### src/rtl/xor_pkg.sv
// Shared types and limits for the running-XOR engine: packer FSM states and frame-size bounds.
package xor_pkg;

    localparam int unsigned MAX_FRAME_LEN = 255;
    localparam int unsigned XOR_DWIDTH    = 8;

    typedef enum logic [1:0] {
        FILL,
        SEND_CNT,
        SEND_DATA
    } pack_state_t;

endpackage

### src/rtl/frame_buf.sv
// Frame staging storage: one synchronous write port, one asynchronous read port, no reset.
module frame_buf #(
    parameter int unsigned dwidth = 8,
    parameter int unsigned DEPTH  = 16,
    parameter int unsigned AW     = 4
) (
    input  logic              clk,
    input  logic              i_we,
    input  logic [AW-1:0]     i_waddr,
    input  logic [dwidth-1:0] i_wdata,
    input  logic [AW-1:0]     i_raddr,
    output logic [dwidth-1:0] o_rdata
);

    logic [dwidth-1:0] r_mem [DEPTH];

    always_ff @(posedge clk) begin
        if (i_we) begin
            r_mem[i_waddr] <= i_wdata;
        end
    end

    assign o_rdata = r_mem[i_raddr];

endmodule

### src/rtl/xor_frame_packer.sv
// Buffers one raw byte frame, then emits it downstream as a length byte followed by the payload.
module xor_frame_packer
    import xor_pkg::*;
#(
    parameter int unsigned dwidth  = 8,
    parameter int unsigned MAX_LEN = 16
) (
    input  logic              clk,
    input  logic              rst_n,
    input  logic              in_valid,
    output logic              in_ready,
    input  logic [dwidth-1:0] in_data,
    input  logic              in_last,
    input  logic              ofifo_not_full,
    output logic              ofifo_push,
    output logic [dwidth-1:0] odata,
    output logic              ovfl,
    output logic              packer_idle
);

    localparam int unsigned CW = $clog2(MAX_LEN + 1);
    localparam int unsigned AW = (MAX_LEN > 1) ? $clog2(MAX_LEN) : 1;

    if (MAX_LEN < 1 || MAX_LEN > MAX_FRAME_LEN || dwidth < CW) begin : g_param_check
        $error("xor_frame_packer: MAX_LEN must be 1..255 and fit in dwidth");
    end

    pack_state_t       r_state;
    logic [CW-1:0]     r_wr_cnt;
    logic [CW-1:0]     r_rd_ptr;
    logic [CW-1:0]     r_len;
    logic              r_ovfl_seen;
    logic              r_ovfl;

    logic [CW-1:0]     w_max;
    logic              w_full;
    logic              w_xfer;
    logic              w_we;
    logic              w_trunc;
    logic              w_last_rd;
    logic [dwidth-1:0] w_rdata;
    logic [dwidth-1:0] w_odata;

    assign w_max     = CW'(MAX_LEN);
    assign w_full    = (r_wr_cnt == w_max);
    assign w_xfer    = in_valid && (r_state == FILL);
    assign w_we      = w_xfer && !w_full;
    // Truncated if an earlier byte was dropped or this final byte is itself dropped.
    assign w_trunc   = r_ovfl_seen || w_full;
    assign w_last_rd = (r_rd_ptr == r_len - CW'(1));

    frame_buf #(
        .dwidth (dwidth),
        .DEPTH  (MAX_LEN),
        .AW     (AW)
    ) u_frame_buf (
        .clk     (clk),
        .i_we    (w_we),
        .i_waddr (r_wr_cnt[AW-1:0]),
        .i_wdata (in_data),
        .i_raddr (r_rd_ptr[AW-1:0]),
        .o_rdata (w_rdata)
    );

    always_ff @(posedge clk or negedge rst_n) begin
        if (!rst_n) begin
            r_state     <= FILL;
            r_wr_cnt    <= '0;
            r_rd_ptr    <= '0;
            r_len       <= '0;
            r_ovfl_seen <= 1'b0;
            r_ovfl      <= 1'b0;
        end else begin
            r_ovfl <= 1'b0;
            case (r_state)
                FILL: begin
                    if (in_valid) begin
                        if (!w_full) begin
                            r_wr_cnt <= r_wr_cnt + CW'(1);
                        end else begin
                            r_ovfl_seen <= 1'b1;
                        end
                        if (in_last) begin
                            r_len       <= w_full ? w_max : r_wr_cnt + CW'(1);
                            r_ovfl      <= w_trunc;
                            r_ovfl_seen <= 1'b0;
                            r_state     <= SEND_CNT;
                        end
                    end
                end
                SEND_CNT: begin
                    if (ofifo_not_full) begin
                        r_rd_ptr <= '0;
                        r_state  <= SEND_DATA;
                    end
                end
                SEND_DATA: begin
                    if (ofifo_not_full) begin
                        if (w_last_rd) begin
                            r_wr_cnt <= '0;
                            r_state  <= FILL;
                        end else begin
                            r_rd_ptr <= r_rd_ptr + CW'(1);
                        end
                    end
                end
                default: r_state <= FILL;
            endcase
        end
    end

    always_comb begin
        w_odata = '0;
        unique case (r_state)
            SEND_CNT:  w_odata = dwidth'(r_len);
            SEND_DATA: w_odata = w_rdata;
            default:   w_odata = '0;
        endcase
    end

    assign in_ready    = (r_state == FILL);
    assign ofifo_push  = (r_state != FILL) && ofifo_not_full;
    assign odata       = w_odata;
    assign ovfl        = r_ovfl;
    assign packer_idle = (r_state == FILL) && (r_wr_cnt == '0);

endmodule
### config.mk
export PLATFORM = asap7
export DESIGN_NAME = xor_frame_packer
export DESIGN_NICKNAME = d
export VERILOG_FILES = /design/src/rtl/xor_pkg.sv /design/src/rtl/frame_buf.sv /design/src/rtl/xor_frame_packer.sv
export SDC_FILE = /design/constraint.sdc
export NUM_CORES = 1
export LEC_CHECK = 0
export ABC_AREA = 1
export BUFFER_PORTS_ARGS = -buffer_cell BUFx2_ASAP7_75t_R
export CORE_MARGIN = 1
export CORE_UTILIZATION = 55
export CORNER = BC
export DETAILED_ROUTE_END_ITERATION = 16
export PLACE_DENSITY = 0.77
export SLEW_MARGIN = 40
export SYNTH_ARGS = -nofsm -noshare
export SYNTH_HDL_FRONTEND = slang
export SYNTH_SLANG_ARGS = --single-unit
export TNS_END_PERCENT = 5
### constraint.sdc
# times in ps, capacitances in fF
create_clock -name clk -period 221 [get_ports clk]
set_clock_uncertainty 15 [all_clocks]
set_input_delay 11.05 -clock clk [delete_from_list [all_inputs] [get_ports clk]]
set_output_delay 11.05 -clock clk [all_outputs]
set_load 1 [all_outputs]
### asap7_excerpts/config.mk
# Excerpt of asap7/config.mk
# A value set with ?= is a default, which the design's own settings replace.
export DONT_USE_CELLS          = *x1p*_ASAP7* *xp*_ASAP7*
export DONT_USE_CELLS          += SDF* ICG*
export IO_PLACER_H             ?= M4
export IO_PLACER_V             ?= M5
export MIN_ROUTING_LAYER       ?= M2
export MIN_CLK_ROUTING_LAYER   ?= M4
export MAX_ROUTING_LAYER       ?= M7
### asap7_excerpts/tech.lef
# Excerpt of asap7/lef/asap7_tech_1x_201209.lef
LAYER M1
  TYPE ROUTING ;
  DIRECTION VERTICAL ;
  PITCH 0.036 ;
  WIDTH 0.018 ;
END M1
LAYER M2
  TYPE ROUTING ;
  DIRECTION HORIZONTAL ;
  WIDTH 0.018 ;
  PITCH 0.045 0.036 ;
END M2
LAYER M3
  TYPE ROUTING ;
  DIRECTION VERTICAL ;
  PITCH 0.036 ;
  WIDTH 0.018 ;
END M3
LAYER M4
  TYPE ROUTING ;
  DIRECTION HORIZONTAL ;
  PITCH 0.048 ;
  WIDTH 0.024 ;
END M4
LAYER M5
  TYPE ROUTING ;
  DIRECTION VERTICAL ;
  PITCH 0.048 ;
  WIDTH 0.024 ;
END M5
LAYER M6
  TYPE ROUTING ;
  DIRECTION HORIZONTAL ;
  PITCH 0.064 ;
  WIDTH 0.032 ;
END M6
LAYER M7
  TYPE ROUTING ;
  DIRECTION VERTICAL ;
  PITCH 0.064 ;
  WIDTH 0.032 ;
  TYPE ROUTING ;
  DIRECTION VERTICAL ;
END M7
# Excerpt of asap7/lef/asap7sc7p5t_28_R_1x_220121a.lef
SITE asap7sc7p5t
  CLASS CORE ;
  SIZE 0.054 BY 0.270 ;
END asap7sc7p5t
### asap7_excerpts/setRC.tcl
# Excerpt of asap7/setRC.tcl
# kohm/um and fF/um, for estimates until the routed wires are extracted.
set_layer_rc -layer M2 -resistance 4.62311E-02 -capacitance 1.84542E-01
set_layer_rc -layer M3 -resistance 3.63251E-02 -capacitance 1.53955E-01
set_layer_rc -layer M4 -resistance 2.03083E-02 -capacitance 1.89434E-01
set_layer_rc -layer M5 -resistance 1.93005E-02 -capacitance 1.71593E-01
set_layer_rc -layer M6 -resistance 1.18619E-02 -capacitance 1.76146E-01
set_layer_rc -layer M7 -resistance 1.25311E-02 -capacitance 1.47030E-01
set_wire_rc -signal -resistance 3.23151E-02 -capacitance 1.73323E-01
set_wire_rc -clock -resistance 5.13971E-02 -capacitance 1.44549E-01
### asap7_excerpts/cells.lib
/* Excerpt of the cell library that the flow read, with its values unchanged. Cells: for some kinds
   of gate, the type with the most instances after synthesis of run 1. It also covers part of the
   worst setup path after synthesis of run 1. Some of that path's arcs have their delay table, with
   only the index points near the path's slews and loads. Where several tables fit an arc's edges,
   the slowest sets its delay; tables that set no delay on this path are left out. All files have
   the units and conditions of the first. Everything else is left out. */
/* asap7/lib/NLDM/asap7sc7p5t_INVBUF_RVT_FF_nldm_220122.lib.gz */
library (asap7sc7p5t_INVBUF_RVT_FF_nldm_211120) {
  delay_model : table_lookup;
  capacitive_load_unit (1,ff);
  leakage_power_unit : "1pW";
  time_unit : "1ps";
  voltage_unit : "1V";
  nom_temperature : 0;
  nom_voltage : 0.77;
  operating_conditions (PVT_0P77V_0C) {
    process : 1;
    temperature : 0;
    voltage : 0.77;
  }
  lu_table_template (delay_template_7x7_x1) {
    variable_1 : input_net_transition;
    variable_2 : total_output_net_capacitance;
  }
  cell (BUFx12f_ASAP7_75t_R) {
    area : 0.26244;
    pin (Y) {
      direction : output;
      function : "A";
      timing () {
        related_pin : "A";
        timing_sense : positive_unate;
        timing_type : combinational;
        cell_rise (delay_template_7x7_x1) {
          index_1 ("40, 80");
          index_2 ("11.52, 23.04, 46.08");
          values ( \
            "21.0962, 24.3763, 30.2871", \
            "25.5927, 28.9187, 34.8112" \
          );
        }
      }
    }
    pin (A) {
      direction : input;
      capacitance : 2.60175;
    }
  }
  cell (INVx1_ASAP7_75t_R) {
    area : 0.04374;
    leakage_power () {
      value : 32.6162;
    }
    pin (Y) {
      direction : output;
      function : "!A";
    }
    pin (A) {
      direction : input;
      capacitance : 0.683716;
    }
  }
}
/* asap7/lib/NLDM/asap7sc7p5t_OA_RVT_FF_nldm_211120.lib.gz */
library (asap7sc7p5t_OA_RVT_FF_nldm_211120) {
  lu_table_template (delay_template_7x7_x1) {
    variable_1 : input_net_transition;
    variable_2 : total_output_net_capacitance;
  }
  cell (OAI21x1_ASAP7_75t_R) {
    area : 0.11664;
    pin (Y) {
      direction : output;
      function : "(!A1 * !A2) + (!B)";
      timing () {
        related_pin : "B";
        timing_sense : negative_unate;
        timing_type : combinational;
        when : "(!A1 * A2)";
        cell_rise (delay_template_7x7_x1) {
          index_1 ("5, 10, 20");
          index_2 ("0.72, 1.44, 2.88");
          values ( \
            "4.5153, 5.54415, 7.57303", \
            "5.77036, 7.0775, 9.24196", \
            "7.50921, 9.28714, 12.1151" \
          );
        }
      }
    }
    pin (A1) {
      direction : input;
      capacitance : 1.23921;
    }
    pin (A2) {
      direction : input;
      capacitance : 1.07892;
    }
    pin (B) {
      direction : input;
      capacitance : 1.37889;
    }
  }
}
/* asap7/lib/NLDM/asap7sc7p5t_SIMPLE_RVT_FF_nldm_211120.lib.gz */
library (asap7sc7p5t_SIMPLE_RVT_FF_nldm_250407) {
  lu_table_template (delay_template_7x7) {
    variable_1 : input_net_transition;
    variable_2 : total_output_net_capacitance;
  }
  cell (AND3x4_ASAP7_75t_R) {
    area : 0.20412;
    pin (Y) {
      direction : output;
      function : "(A * B * C)";
      timing () {
        related_pin : "A";
        timing_sense : positive_unate;
        timing_type : combinational;
        cell_fall (delay_template_7x7) {
          index_1 ("10, 20");
          index_2 ("5.76, 11.52, 23.04");
          values ( \
            "21.1227, 25.23, 32.4551", \
            "24.4454, 28.5564, 35.7912" \
          );
        }
      }
    }
    pin (A) {
      direction : input;
      capacitance : 1.08526;
    }
    pin (B) {
      direction : input;
      capacitance : 1.04071;
    }
    pin (C) {
      direction : input;
      capacitance : 1.07619;
    }
  }
  cell (NAND2x1_ASAP7_75t_R) {
    area : 0.08748;
    cell_leakage_power : 73.0228;
    leakage_power () {
      value : 73.0228;
    }
    pin (Y) {
      direction : output;
      function : "(!A) + (!B)";
    }
    pin (A) {
      direction : input;
      capacitance : 1.07898;
    }
    pin (B) {
      direction : input;
      capacitance : 1.08055;
    }
  }
  cell (NAND2x2_ASAP7_75t_R) {
    area : 0.1458;
    pin (Y) {
      direction : output;
      function : "(!A) + (!B)";
      timing () {
        related_pin : "B";
        timing_sense : negative_unate;
        timing_type : combinational;
        cell_fall (delay_template_7x7) {
          index_1 ("5, 10, 20, 40");
          index_2 ("1.44, 2.88, 5.76");
          values ( \
            "5.19586, 6.74077, 9.7204", \
            "6.33679, 8.18775, 11.2237", \
            "7.66387, 10.1078, 13.9841", \
            "9.16517, 12.4305, 17.5801" \
          );
        }
      }
    }
    pin (A) {
      direction : input;
      capacitance : 2.09909;
    }
    pin (B) {
      direction : input;
      capacitance : 2.22176;
    }
  }
}
/* asap7/lib/NLDM/asap7sc7p5t_SEQ_RVT_FF_nldm_220123.lib */
library (asap7sc7p5t_SEQ_RVT_FF_nldm_220123) {
  lu_table_template (delay_template_7x7) {
    variable_1 : input_net_transition;
    variable_2 : total_output_net_capacitance;
  }
  cell (DFFASRHQNx1_ASAP7_75t_R) {
    area : 0.37908;
    pin (QN) {
      direction : output;
      function : "IQN";
      timing () {
        related_pin : "CLK";
        timing_sense : non_unate;
        timing_type : rising_edge;
        cell_rise (delay_template_7x7) {
          index_1 ("5, 10");
          index_2 ("2.88, 5.76");
          values ( \
            "46.3054, 55.9834", \
            "47.8334, 57.5094" \
          );
        }
      }
    }
    pin (CLK) {
      direction : input;
      capacitance : 0.503152;
    }
    pin (D) {
      direction : input;
      capacitance : 0.623429;
    }
    pin (RESETN) {
      direction : input;
      capacitance : 0.802909;
    }
    pin (SETN) {
      direction : input;
      capacitance : 1.16446;
    }
    ff (IQN,IQNN) {
      clear : "!SETN";
      clocked_on : "CLK";
      next_state : "!D";
      preset : "!RESETN";
    }
  }
  cell (DFFHQNx1_ASAP7_75t_R) {
    area : 0.2916;
    leakage_power () {
      value : 150.698;
    }
    pin (QN) {
      direction : output;
      function : "IQN";
    }
    pin (CLK) {
      direction : input;
      capacitance : 0.52201;
    }
    pin (D) {
      direction : input;
      capacitance : 0.62135;
    }
    ff (IQN,IQNN) {
      clocked_on : "CLK";
      next_state : "!D";
    }
  }
}
======== Yosys cells after proc, flatten, opt, wreduce, memory -nomap -nowiden ========
Memory sizes are Yosys's and may differ from the RTL's.
Cells that the tools add are included.
cells by class
  equal/unequal tests ..................... 11
  reduce and logical (&&, ||, !) cells .... 17
  multiplexer cells ....................... 24
  $add $sub $neg .......................... 3
operators by type and width
  kind                                                                      count
  5-bit two-way mux                                                         8
  5-bit case mux with 2 select lines                                        2
  8-bit case mux with 2 select lines                                        1
  2-bit inequality test (second input constant)                             6
  5-bit by 1-bit adder with 5-bit output (second input constant)            2
  2-bit two-way mux                                                         5
  5-bit AND reduction                                                       2
  2-bit nonzero test                                                        4
  1-bit two-way mux                                                         7
  2-bit case mux with 3 select lines                                        1
  3-bit AND reduction                                                       2
  5-bit equality test                                                       1
  5-bit equality test (second input constant)                               1
  5-bit logical NOT                                                         1
  5-bit by 1-bit subtractor with 5-bit output (second input constant)       1
  1-bit logical AND                                                         4
  4-bit AND reduction                                                       1
  2-bit by 1-bit equality test with 1-bit output (second input constant)    1
  2-bit equality test (second input constant)                               1
  2-bit logical NOT                                                         1
  2-bit by 1-bit inequality test with 1-bit output (second input constant)  1
  1-bit logical NOT                                                         1
  1-bit logical OR                                                          1
word-level totals
  memories ................................ 1
  register bits after elaboration ......... 19
  word-level logic and storage cells ...... 62
  RAM bits ................................ 128
memory list
  name               depth  width  rd ports  clocked after Yosys merged registers in  wr ports  line             source
  u_frame_buf.r_mem  16     8      1         0                                        1         frame_buf.sv:15  logic [dwidth-1:0] r_mem [DEPTH];

======== Logic depth before layout (Yosys ltp) ========
Gate-level depths: netlist of run 1.
  depth in word-level cells ............... 5
  depth in mapped cells ................... 12

======== Cells and area by module ========
Synthesis of run 1 repeated with hierarchy kept, for this count alone.
unflattened totals
  cell total of the unflattened synthesis .. 897
  area, all modules ....................... 117.894 um2
by module, submodules not included
  module            cells an instance  area an instance (um2)  times used
  frame_buf         721                96.301                  1
  xor_frame_packer  176                21.593                  1

======== Worst setup path after synthesis of run 1 ========
Ideal clock, no wire load.
  path type ............................... register to register
  start ................................... reg r_wr_cnt[2]
  end ..................................... mem u_frame_buf.r_mem[5][5]
  required time ........................... 192.2 ps
  data arrival time ....................... 209.9 ps
  path slack .............................. -17.7 ps
  stages on the path, launching flop included .. 10
  period minus slack after synthesis ...... 238.7 ps
  cells stage by stage .................... DFFASRHQNx1 > AND2x4 > AND3x2 > NAND2x2 > AND2x4 > AND3x4 > NAND2x2 > BUFx12f > NAND2x2 > OAI21x1
on the way
  longest elaborated chain between the ends .. 5
RTL lines
  element                                  line                    source
  start, declared                          xor_frame_packer.sv:29  logic [CW-1:0] r_wr_cnt;
  start signal, assigned                   xor_frame_packer.sv:79  r_wr_cnt <= r_wr_cnt + CW'(1);
  5-bit equality test                      xor_frame_packer.sv:45  assign w_full = (r_wr_cnt == w_max);
  1-bit logical NOT                        n/a
  1-bit logical AND                        xor_frame_packer.sv:47  assign w_we = w_xfer && !w_full;
  1-bit two-way mux                        frame_buf.sv:18         if (i_we) begin
  1-bit two-way mux (not written as such)  frame_buf.sv:19         r_mem[i_waddr] <= i_wdata;
  end, declared                            frame_buf.sv:15
Several ways; a longest one is shown, not always the timed one.

======== Worst setup path after layout of run 1 ========
  start ................................... reg r_rd_ptr[0]
  end ..................................... out odata[7]
on the way
  longest elaborated chain between the ends .. 2
RTL lines
  element                             line                     source
  start, declared                     xor_frame_packer.sv:30   logic [CW-1:0] r_rd_ptr;
  start signal, assigned              xor_frame_packer.sv:103  r_rd_ptr <= r_rd_ptr + CW'(1);
  memory 16 x 8 bit                   n/a
  8-bit case mux with 2 select lines  xor_frame_packer.sv:114  unique case (r_state)
  end, declared                       xor_frame_packer.sv:16   output logic [dwidth-1:0] odata,
No other way between the ends.

======== Use of the excerpt's cells after synthesis of run 1 ========
cells by type
  cell type                      count  total area (um2)
  INVx1                          173    7.567
  DFFHQNx1                       128    37.325
  NAND2x1                        112    9.798
  OAI21x1                        102    11.897
  NAND2x2                        33     4.811
  DFFASRHQNx1                    19     7.203
  BUFx12f                        11     2.887
  AND3x4                         3      0.612
  types not in the excerpt (20)  332    32.951
  total                          913    115.051

======== Worst setup path after synthesis of run 1, arc by arc ========
Ideal clock, no wire load.
launch
  path type ............................... register to register
  launch clock arrival .................... 0.0 ps
arcs
  cell type    pins       edges         input transition (ps)  load capacitance (fF)  cell delay (ps)  output arrival (ps)
  DFFASRHQNx1  CLK to QN  rise to rise  0.0                    5.00                   51.9             51.9
  AND2x4       A to Y     rise to rise  39.5                   6.95                   22.7             74.6
  AND3x2       A to Y     rise to rise  14.8                   3.52                   26.4             101.0
  NAND2x2      B to Y     rise to fall  17.2                   4.57                   11.7             112.7
  AND2x4       A to Y     fall to fall  15.6                   5.48                   19.8             132.6
  AND3x4       A to Y     fall to fall  10.5                   8.89                   23.5             156.1
  NAND2x2      B to Y     fall to rise  16.4                   9.08                   20.7             176.8
  BUFx12f      A to Y     rise to rise  40.1                   13.06                  21.5             198.3
  NAND2x2      B to Y     rise to fall  12.1                   1.38                   6.5              204.8
  OAI21x1      B to Y     fall to rise  7.8                    0.62                   5.1              209.9
at the end point
  data arrival time ....................... 209.9 ps
  required time ........................... 192.2 ps
  path slack .............................. -17.7 ps

==> reports/metrics.csv, run 1 <==
metric,value,unit
Synth warnings,1,
Fin Setup TNS,-613.9,ps
CTS Root Cell,BUFx4,
peak supply drop,0.01182,V
Final #Nets,1072,
M3 Routed Length,1062,um
Row Count,53,
HPWL after DPL,1507,um
Worst Hold Class,input port to flip-flop,
PwrDens,38750,nW/um^2
P_leak,87.36,nW
WL M4,209,um
Final Setup Violations,26,
vias in the first global route,7166,
Final Non-Filler Cells,1178,
Slew @ Worst Pin,103.1,ps
die area,271.0,sq um
core area,206.3,sq um
area share of the largest cell type after synthesis,32.44,%
Pre-Repair DR Iteration Count,4,
Max Fanout on Critical Path,20,
max-cap viol count,0,
ANT cells,0,
Total Routing Usage GR,10.09,%
DIE WIDTH,16.46,um
Yosys top cell by area,DFFHQNx1,
TritonCTS clock tree,built,
slew margin rel.,67.79,%
Cells after Synth,913,
global-route wire length before repair,3464,um
pre-CTS setup slack,-5.002,ps
vias post-DR,7821,
via/cell ratio,6.639,
hold depth,5,
post-synthesis async set-or-reset flop share,12.93,%
crit path DAT,254,ps
WP data required,195,ps
Crit Path Category,flip-flop to output pin,
CTS sink count,147,
status,"complete, but fails checks",
IO buf count,24,
DR top layer,M5,
num ports,25,
starting density of the core,55.76,%
Syn Std Cell Area,115.1,sq um
CTS max path bufs,2,
final worst slack,-59.24,ps
die height,16.46,um
Fin Hold WS,2.391,ps
Residual DRC,0,
Synth Register Bits,147,
M2 WL,821,um
1st-iter DRT viols,213,
"Seq/Total Area, Yosys",38.70,%
placed cell count,1099,
Most used DFF post-synth,DFFHQNx1,
crit share post-route,126.8,%
Syn-to-layout area delta,16.82,%
max-slew violations,0,
worst skew pair latency,62,ps
Synth cell types,28,
post-route ant nets,0,
filler cell count,1012,
top post-synthesis cells by count,"INVx1, DFFHQNx1, NAND2x1",
Tmin final,280.2,ps
crit end category,output pin,
DRT Wirelength,2135,um
global route total overflow,0,
Final Hold Fails,0,
"Reg clk slew, reported paths",13,ps
Avg Synthesized Cell Area,0.1260,sq um
CTS buffer count,17,
average wire per standard cell,1.812,um
startpoint types,flip-flop,
Synth area leaders,"DFFHQNx1, OAI21x1, NAND2x1",
largest net degree at the start of global routing,28,
Highest Clock Rate,3568,MHz
RSZ-0062 raised after global routing,true,
layout cell share with drive strength beyond 1,27.15,%
failing checks,setup timing,
CTS H-tree lvls,4,
register-to-register setup slack,-16,ps
placer's final routability congestion estimate,0.5724,
Final Util,65.14,%
R2R depth,12,
most common cell in the synthesized netlist,INVx1,
-- cell families after synthesis --
group                  Yosys count  share of synthesized area (%)
flip-flops                     147                          38.70
buffers and inverters          226                          11.80
other                            1                        0.03802
AND/OR/NAND/NOR                237                          20.31
XOR/XNOR                        11                          1.533
AO/OA/AOI/OAI                  291                          27.61
-- power breakdown --
group	leakage [nW]	total (mW)	switching, mW	internal, mW
Clock	5.01	1.03	0.489	0.544
Sequential	22.6	1.82	0.156	1.67
Combinational	59.7	2.35	1.27	1.08
-- sequential cells by signal, summed over array words and instances, names as in the netlist --
name	flops
u_frame_buf.r_mem	128
r_ovfl_seen	1
ovfl	1
r_state	2
r_wr_cnt	5
r_len	5
r_rd_ptr	5
-- layer usage --
metal	global-route usage [%]	vias up
M7	0	-
M6	0	0
M5	2.243	0
M4	2.089	41
M3	20.61	405
M2	24.19	4200
M1	-	3175
-- worst max-delay path, stage by stage (launching register included) --
cell,delay (ps)
DFFASRHQNx1,51
BUFx3,23
BUFx6f,19
AO21x1,19
AO21x1,16
OA21x2,13
AOI21x1,10
OAI21x1,10
AOI21x1,10
BUFx2,15
-- timing repair --
item | 4_1_cts | 5_1_grt
gates resized for setup | 13 | 12
setup endpoints to repair | 21 | 44
hold buffers | 41 | 0
hold endpoints to repair | 124 | 0
pin swaps | 13 | 11
setup buffers | 3 | 0
cloned | 3 | 0
-- final timing paths --
path / start / endpoint
setup / recovery: r_rd_ptr[0] / odata[7]
hold / removal: in_data[2] / u_frame_buf.r_mem[2][2]
setup reg to reg: r_rd_ptr[0] / r_wr_cnt[1]
hold reg to reg: u_frame_buf.r_mem[4][3] / u_frame_buf.r_mem[4][3]
max in group asynchronous: rst_n / r_len[4]
min in group asynchronous: rst_n / r_ovfl_seen
-- cells in the final DEF, fill, tap and decap left out, types with 2 or more instances in the layout --
| cell type | netlist | routed |
|---|---|---|
| CKINVDCx5p33 | 0 | 3 |
| DFFHQNx1 | 128 | 128 |
| OAI22x1 | 5 | 5 |
| AND3x1 | 15 | 15 |
| NOR2x1 | 63 | 61 |
| BUFx6f | 0 | 27 |
| INVx2 | 0 | 3 |
| XOR2x2 | 8 | 8 |
| INVx8 | 0 | 3 |
| XNOR2x2 | 3 | 3 |
| INVx1 | 173 | 169 |
| OAI21x1 | 102 | 102 |
| INVx6 | 0 | 4 |
| NAND2x1 | 112 | 112 |
| AND2x4 | 2 | 2 |
| BUFx10 | 0 | 16 |
| INVx5 | 0 | 2 |
| AOI21x1 | 19 | 19 |
| AO221x1 | 26 | 26 |
| BUFx12 | 0 | 2 |
| BUFx3 | 4 | 70 |
| BUFx4f | 0 | 3 |
| NOR2x2 | 0 | 2 |
| AND3x4 | 3 | 4 |
| NAND2x2 | 33 | 33 |
| NAND3x1 | 2 | 2 |
| OA21x2 | 35 | 35 |
| TIEHIx1 | 1 | 19 |
| AND2x2 | 4 | 4 |
| AOI221x1 | 3 | 3 |
| BUFx2 | 38 | 62 |
| AO21x1 | 99 | 99 |
| DFFASRHQNx1 | 19 | 19 |
-- area by class of cell --
type	count	area, sq um	share of cell area [%]
Multi-Input combinational cell	539	57.12	42.50
Clock buffer	19	3.835	2.853
Timing Repair Buffer	162	14.93	11.11
Tie cell	19	0.8311	0.6184
Clock inverter	13	2.420	1.801
Inverter	173	7.640	5.685
Sequential cell	147	44.53	33.13
Tap cell	106	3.091	2.300
-- stage by stage --
| stage | instance area (sq um) | power (mW) |
|---|---|---|
| 6_report | 134.4 | 5.208 |
| 5_1_grt | 134.4 | 5.370 |
| 4_1_cts | 134.2 | 5.202 |
| 3_5_place_dp | 124.1 | 4.136 |
| 3_3_place_gp | 124.1 | 4.112 |
| 2_1_floorplan | 115.9 | 3.792 |
Note: power is estimated with default switching activity, not from simulation.
==> inputs of run 2 (changes only) <==
==> constraint.sdc (replaced) <==
# times in ps, capacitances in fF
create_clock -name clk -period 221 [get_ports clk]
set_clock_uncertainty 15 [all_clocks]
set_input_delay 44.2 -clock clk [delete_from_list [all_inputs] [get_ports clk]]
set_output_delay 44.2 -clock clk [all_outputs]
set_load 1 [all_outputs]
==> run 2 against run 1 <==
The flow still finishes with violations (setup timing). Die area unchanged. Cell area down 0.80%. Clock power hardly changed. Final cell count down 2.1%. Power grew 1.2%. Worst hold slack gained 2.0 ps. Via count shrank 0.33%.
==> reports/metrics.csv, run 2 (synthesis results as in run 1) <==
metric,value,unit,change
largest net degree at the start of global routing,20,,was 28
DRT Wirelength,2152,um,was 2135 um
max-slew violations,0,,unchanged
CTS H-tree lvls,4,,unchanged
via/cell ratio,6.761,,was 6.639
Fin Setup TNS,-995.1,ps,was -613.9 ps
global-route wire length before repair,3441,um,was 3464 um
global route total overflow,0,,unchanged
clock share of power,19.6,%,was 19.8%
Crit Path Category,flip-flop to output pin,,unchanged
die height,16.46,um,unchanged
CTS sink count,147,,unchanged
Final Non-Filler Cells,1153,,was 1178
IO buf count,24,,unchanged
sw frac,36.55,%,was 36.70%
PwrDens,39540,nW/um^2,was 38750 nW/um^2
P_leak,86.47,nW,was 87.36 nW
pre-CTS setup slack,-24.98,ps,was -5.002 ps
max-cap viol count,0,,unchanged
vias post-DR,7795,,was 7821
placed cell count,1110,,was 1099
worst skew pair latency,64,ps,was 62 ps
Max Fanout on Critical Path,14,,was 20
slew margin rel.,68.36,%,was 67.79%
DIE WIDTH,16.46,um,unchanged
Pre-Repair DR Iteration Count,4,,unchanged
WP data required,162,ps,was 195 ps
Syn-to-layout area delta,15.88,%,was 16.82%
placer's final routability congestion estimate,0.5901,,was 0.5724
crit path DAT,252,ps,was 254 ps
average wire per standard cell,1.866,um,was 1.812 um
1st-iter DRT viols,193,,was 213
CTS Root Cell,BUFx4,,unchanged
crit end category,output pin,,unchanged
combinational group share of total power,45.7,%,was 45.1%
sequential power share,34.7,%,was 35.0%
Reg with most FFs,u_frame_buf.r_mem,,unchanged
crit share post-route,140.6,%,was 126.8%
status,"complete, but fails checks",,unchanged
failing checks,setup timing,,unchanged
Total Routing Usage GR,10.07,%,was 10.09%
Highest Clock Rate,3218,MHz,was 3568 MHz
CTS buffer count,17,,unchanged
most frequent cells in the layout,"INVx1, DFFHQNx1, NAND2x1",,unchanged
"commonest non-fill, non-tap cell in the layout",INVx1,,unchanged
Worst Hold Class,input port to flip-flop,,unchanged
post-route ant nets,0,,unchanged
die area,271.0,sq um,unchanged
Row Count,53,,unchanged
Tmin final,310.7,ps,was 280.2 ps
vias in the first global route,7064,,was 7166
Residual DRC,0,,unchanged
starting density of the core,55.76,%,unchanged
ANT cells,0,,unchanged
startpoint types,flip-flop,,unchanged
layout cell share with drive strength beyond 1,25.69,%,was 27.15%
Final Setup Violations,58,,was 26
internal power,3.344,mW,was 3.296 mW
HPWL after DPL,1564,um,was 1507 um
num ports,25,,unchanged
peak supply drop,0.01144,V,was 0.01182 V
RSZ-0062 raised after global routing,true,,unchanged
Slew @ Worst Pin,101.3,ps,was 103.1 ps
core area,206.3,sq um,unchanged
Final Hold Fails,0,,unchanged
TritonCTS clock tree,built,,unchanged
CTS max path bufs,2,,unchanged
Final #Nets,1047,,was 1072
max FFs per register,128,,unchanged
total power,5.271,mW,was 5.208 mW
Fin Hold WS,4.414,ps,was 2.391 ps
Sw Pwr,1.926,mW,was 1.911 mW
"Reg clk slew, reported paths",14,ps,was 13 ps
final worst slack,-89.72,ps,was -59.24 ps
[run 2: changes by cell type in the layout (fill, tap and decap cells not counted), sizes merged]
cell     change
BUF         -24
CKINVDC      +1
INV          -2
[run 2: repair_timing]
action                                 in CTS  in global routing
hold buffers                                7                  0
setup buffers                               3                  1
setup endpoints to repair                  48                121
cloned                                      0                  0
gates resized for setup                    19                  9
pin swaps                                  22                 39
endpoints found under the hold margin      26                  0
[run 2: critical path: stages, from the launching register on]
cell         delay, ps
DFFASRHQNx1         51
BUFx6f              20
NOR2x2              11
BUFx6f              17
BUFx6f              15
AOI221x1            17
AO221x1             26
AOI21x1             10
BUFx3               15
[run 2: per-stage QoR]
step	cell area (sq um)	util, %
final	133.3	64.62
after global routing	133.3	64.62
after CTS	132.9	64.43
after detailed placement	125.0	60.56
after global placement	125.0	60.56
after floorplan	116.8	-
[run 2: worst paths after layout]
check | startpoint | to | depth (start not counted) | slack, ps
min in group asynchronous | rst_n | r_wr_cnt[3] | 4 | 5
max in group asynchronous | rst_n | r_state[0] | 4 | 163
max reg2reg | r_rd_ptr[0] | r_rd_ptr[1] | 12 | -20
min | in_data[6] | u_frame_buf.r_mem[4][6] | 3 | 4
max | r_rd_ptr[0] | odata[6] | 8 | -90
min reg2reg | u_frame_buf.r_mem[12][0] | u_frame_buf.r_mem[12][0] | 3 | 29
[run 2: power by group through the flow]
| stage | combinational, mW | clock (mW) | sequential, mW |
|---|---|---|---|
| global placement | 2.31 | 0 | 1.86 |
| CTS | 2.40 | 1.04 | 1.83 |
| finish | 2.41 | 1.03 | 1.83 |
| floorplan | 1.97 | 0 | 1.85 |
| global route | 2.51 | 1.07 | 1.85 |
| detailed placement | 2.33 | 0 | 1.87 |
[run 2: final cells by class]
class / count / area, sq um
Inverter: 173 / 7.625
Tap cell: 106 / 3.091
Tie cell: 19 / 0.8311
Fill cell: 1025 / 73.00
Sequential cell: 147 / 44.53
Clock buffer: 20 / 3.995
Multi-Input combinational cell: 539 / 57.46
Clock inverter: 12 / 2.420
Timing Repair Buffer: 137 / 13.37
[run 2: metal layers]
layer	global-route usage [%]	up-vias	routed length (um)	share of wire (%)
M1	-	3125	-	-
M2	24.81	4240	870	40
M3	19.79	382	1043	48
M4	2.178	48	191	8.9
M5	2.441	0	45	2.1
M6	0	0	0	0
M7	0	-	0	0
==> inputs of run 3 (changes only) <==
- TNS_END_PERCENT: 5 -> 1
==> run 3 against run 2 <==
The flow still finishes with violations (setup timing). Largest power group unchanged. Sequential share of layout area decreased by 0.57 points. Clock power rose by 12%. Critical endpoint unchanged. Power rose by 2.8%. Cell area rose by 1.7%. Worst hold slack better by 0.28 ps. Register-to-register slack about the same. First-iteration DRC count increased by 9.3%.
==> reports/metrics.csv, run 3 (synthesis results as in run 1) <==
metric,value,unit,change
average wire per standard cell,1.841,um,was 1.866 um
Pre-Repair DR Iteration Count,4,,unchanged
P_leak,89.54,nW,was 86.47 nW
DIE WIDTH,16.46,um,unchanged
"Reg clk slew, reported paths",14,ps,about the same
Final Setup Violations,31,,was 58
placed cell count,1125,,was 1110
Post-DP Area,126.5,sq um,was 125.0 sq um
CTS Root Cell,BUFx4,,unchanged
PwrDens,39950,nW/um^2,was 39540 nW/um^2
Tmin final,308.3,ps,was 310.7 ps
via/cell ratio,6.830,,was 6.761
core area,206.3,sq um,unchanged
HPWL after DPL,1560,um,was 1564 um
die height,16.46,um,unchanged
internal power,3.482,mW,was 3.344 mW
clock share of power,21.3,%,was 19.6%
DRT Wirelength,2148,um,was 2152 um
Total Routing Usage GR,10.16,%,was 10.07%
status,"complete, but fails checks",,unchanged
placer's final routability congestion estimate,0.5837,,was 0.5901
crit path DAT,249,ps,was 252 ps
1st-iter DRT viols,211,,was 193
layout cell share with drive strength beyond 1,26.48,%,was 25.69%
sw frac,35.74,%,was 36.55%
RSZ-0062 raised after global routing,true,,unchanged
slew margin rel.,68.71,%,was 68.36%
die area,271.0,sq um,unchanged
max-cap viol count,0,,unchanged
Row Count,53,,unchanged
Fin Hold WS,4.696,ps,was 4.414 ps
CTS H-tree lvls,4,,unchanged
combinational group share of total power,45.0,%,was 45.7%
Final Hold Fails,0,,unchanged
startpoint types,flip-flop,,unchanged
Worst Hold Class,input port to flip-flop,,unchanged
max-slew violations,0,,unchanged
Residual DRC,0,,unchanged
vias in the first global route,7256,,was 7064
pre-CTS setup slack,-22.71,ps,was -24.98 ps
crit share post-route,139.5,%,was 140.6%
vias post-DR,7971,,was 7795
IO buf count,24,,unchanged
Max Fanout on Critical Path,7,,was 14
crit end category,output pin,,unchanged
max FFs per register,128,,unchanged
worst skew pair latency,63,ps,was 64 ps
global-route wire length before repair,3486,um,was 3441 um
Sw Pwr,1.937,mW,was 1.926 mW
CTS buffer count,17,,unchanged
Final #Nets,1061,,was 1047
ANT cells,0,,unchanged
Syn-to-layout area delta,17.89,%,was 15.88%
M3 Routed Length,1082,um,was 1043 um
Final Non-Filler Cells,1167,,was 1153
sequential power share,33.8,%,was 34.7%
Crit Path Category,flip-flop to output pin,,unchanged
Max stage delay on crit path,52,ps,was 51 ps
Reg with most FFs,u_frame_buf.r_mem,,unchanged
Highest Clock Rate,3244,MHz,was 3218 MHz
post-route cell area,135.6,sq um,was 133.3 sq um
WL M4,183,um,was 191 um
CTS sink count,147,,unchanged
TritonCTS clock tree,built,,unchanged
Final Util,65.74,%,was 64.62%
most frequent cells in the layout,"INVx1, DFFHQNx1, NAND2x1",,unchanged
final worst slack,-87.25,ps,was -89.72 ps
worst path cell trace,BUFx3 -> BUFx6f -> AO21x1 -> AO21x1 -> OA21x2 -> AOI21x1 -> OAI21x1 -> AOI21x1 -> BUFx2,,was BUFx6f -> NOR2x2 -> BUFx6f -> BUFx6f -> AOI221x1 -> AO221x1 -> AOI21x1 -> BUFx3
failing checks,setup timing,,unchanged
Fin Setup TNS,-972.4,ps,was -995.1 ps
starting density of the core,55.76,%,unchanged
"Max stage delay cell, worst path",DFFASRHQNx1,,unchanged
"commonest non-fill, non-tap cell in the layout",INVx1,,unchanged
peak supply drop,0.01029,V,was 0.01144 V
post-route ant nets,0,,unchanged
WP data required,162,ps,about the same
filler cell count,1030,,was 1025
M2 WL,842,um,was 870 um
Slew @ Worst Pin,100.1,ps,was 101.3 ps
largest net degree at the start of global routing,20,,unchanged
total power,5.419,mW,was 5.271 mW
num ports,25,,unchanged
global route total overflow,0,,unchanged
CTS max path bufs,2,,unchanged
[run 3: cell type report]
class | count | area [sq um] | share of cell area, %
tie cells | 19 | 0.8311 | 0.6127
inverters | 173 | 7.611 | 5.611
well taps | 106 | 3.091 | 2.279
multi-input cells | 539 | 57.40 | 42.32
repair buffers | 151 | 14.61 | 10.77
clock inverters | 11 | 2.858 | 2.107
clock buffers | 21 | 4.709 | 3.472
flip-flops and latches | 147 | 44.53 | 32.83
[run 3: worst paths after layout]
check	from	to	slack, ps	cells after the start
setup / recovery	r_rd_ptr[0]	odata[6]	-87	9
setup reg to reg	r_rd_ptr[0]	r_wr_cnt[3]	-21	11
min in group asynchronous	rst_n	r_wr_cnt[3]	8	4
hold / removal	ofifo_not_full	r_state[0]	5	4
max in group asynchronous	rst_n	r_rd_ptr[4]	165	4
hold reg to reg	u_frame_buf.r_mem[12][4]	u_frame_buf.r_mem[12][4]	29	3
[run 3: critical path: cells and delay by family (launching register included)]
| family | cells | cell delay [ps] |
|---|---|---|
| AO/OA/AOI/OAI | 6 | 76 |
| buffers and inverters | 3 | 56 |
| flip-flops | 1 | 52 |
[run 3: what timing repair did]
| action | CTS | global route |
|---|---|---|
| pin swaps | 9 | 31 |
| setup buffers | 3 | 0 |
| endpoints found under the setup margin | 43 | 97 |
| hold endpoints to repair | 26 | 1 |
| hold buffers | 6 | 1 |
| resized for setup | 13 | 11 |
[run 3: routing by layer]
metal	track usage (%)	up-vias	share of wire [%]
M6	0	0	0
M1	-	3153	-
M4	2.134	44	8.5
M5	2.411	0	1.9
M2	23.78	4354	39
M3	21.09	420	50
M7	0	-	0
[run 3: power groups by stage]
stage          clock (mW)  sequential (mW)  combinational, mW
6_report             1.15             1.83               2.44
5_1_grt              1.19             1.85               2.54
4_1_cts              1.16             1.83               2.43
3_5_place_dp            0             1.87               2.39
3_3_place_gp            0             1.86               2.37
2_1_floorplan           0             1.85               1.96
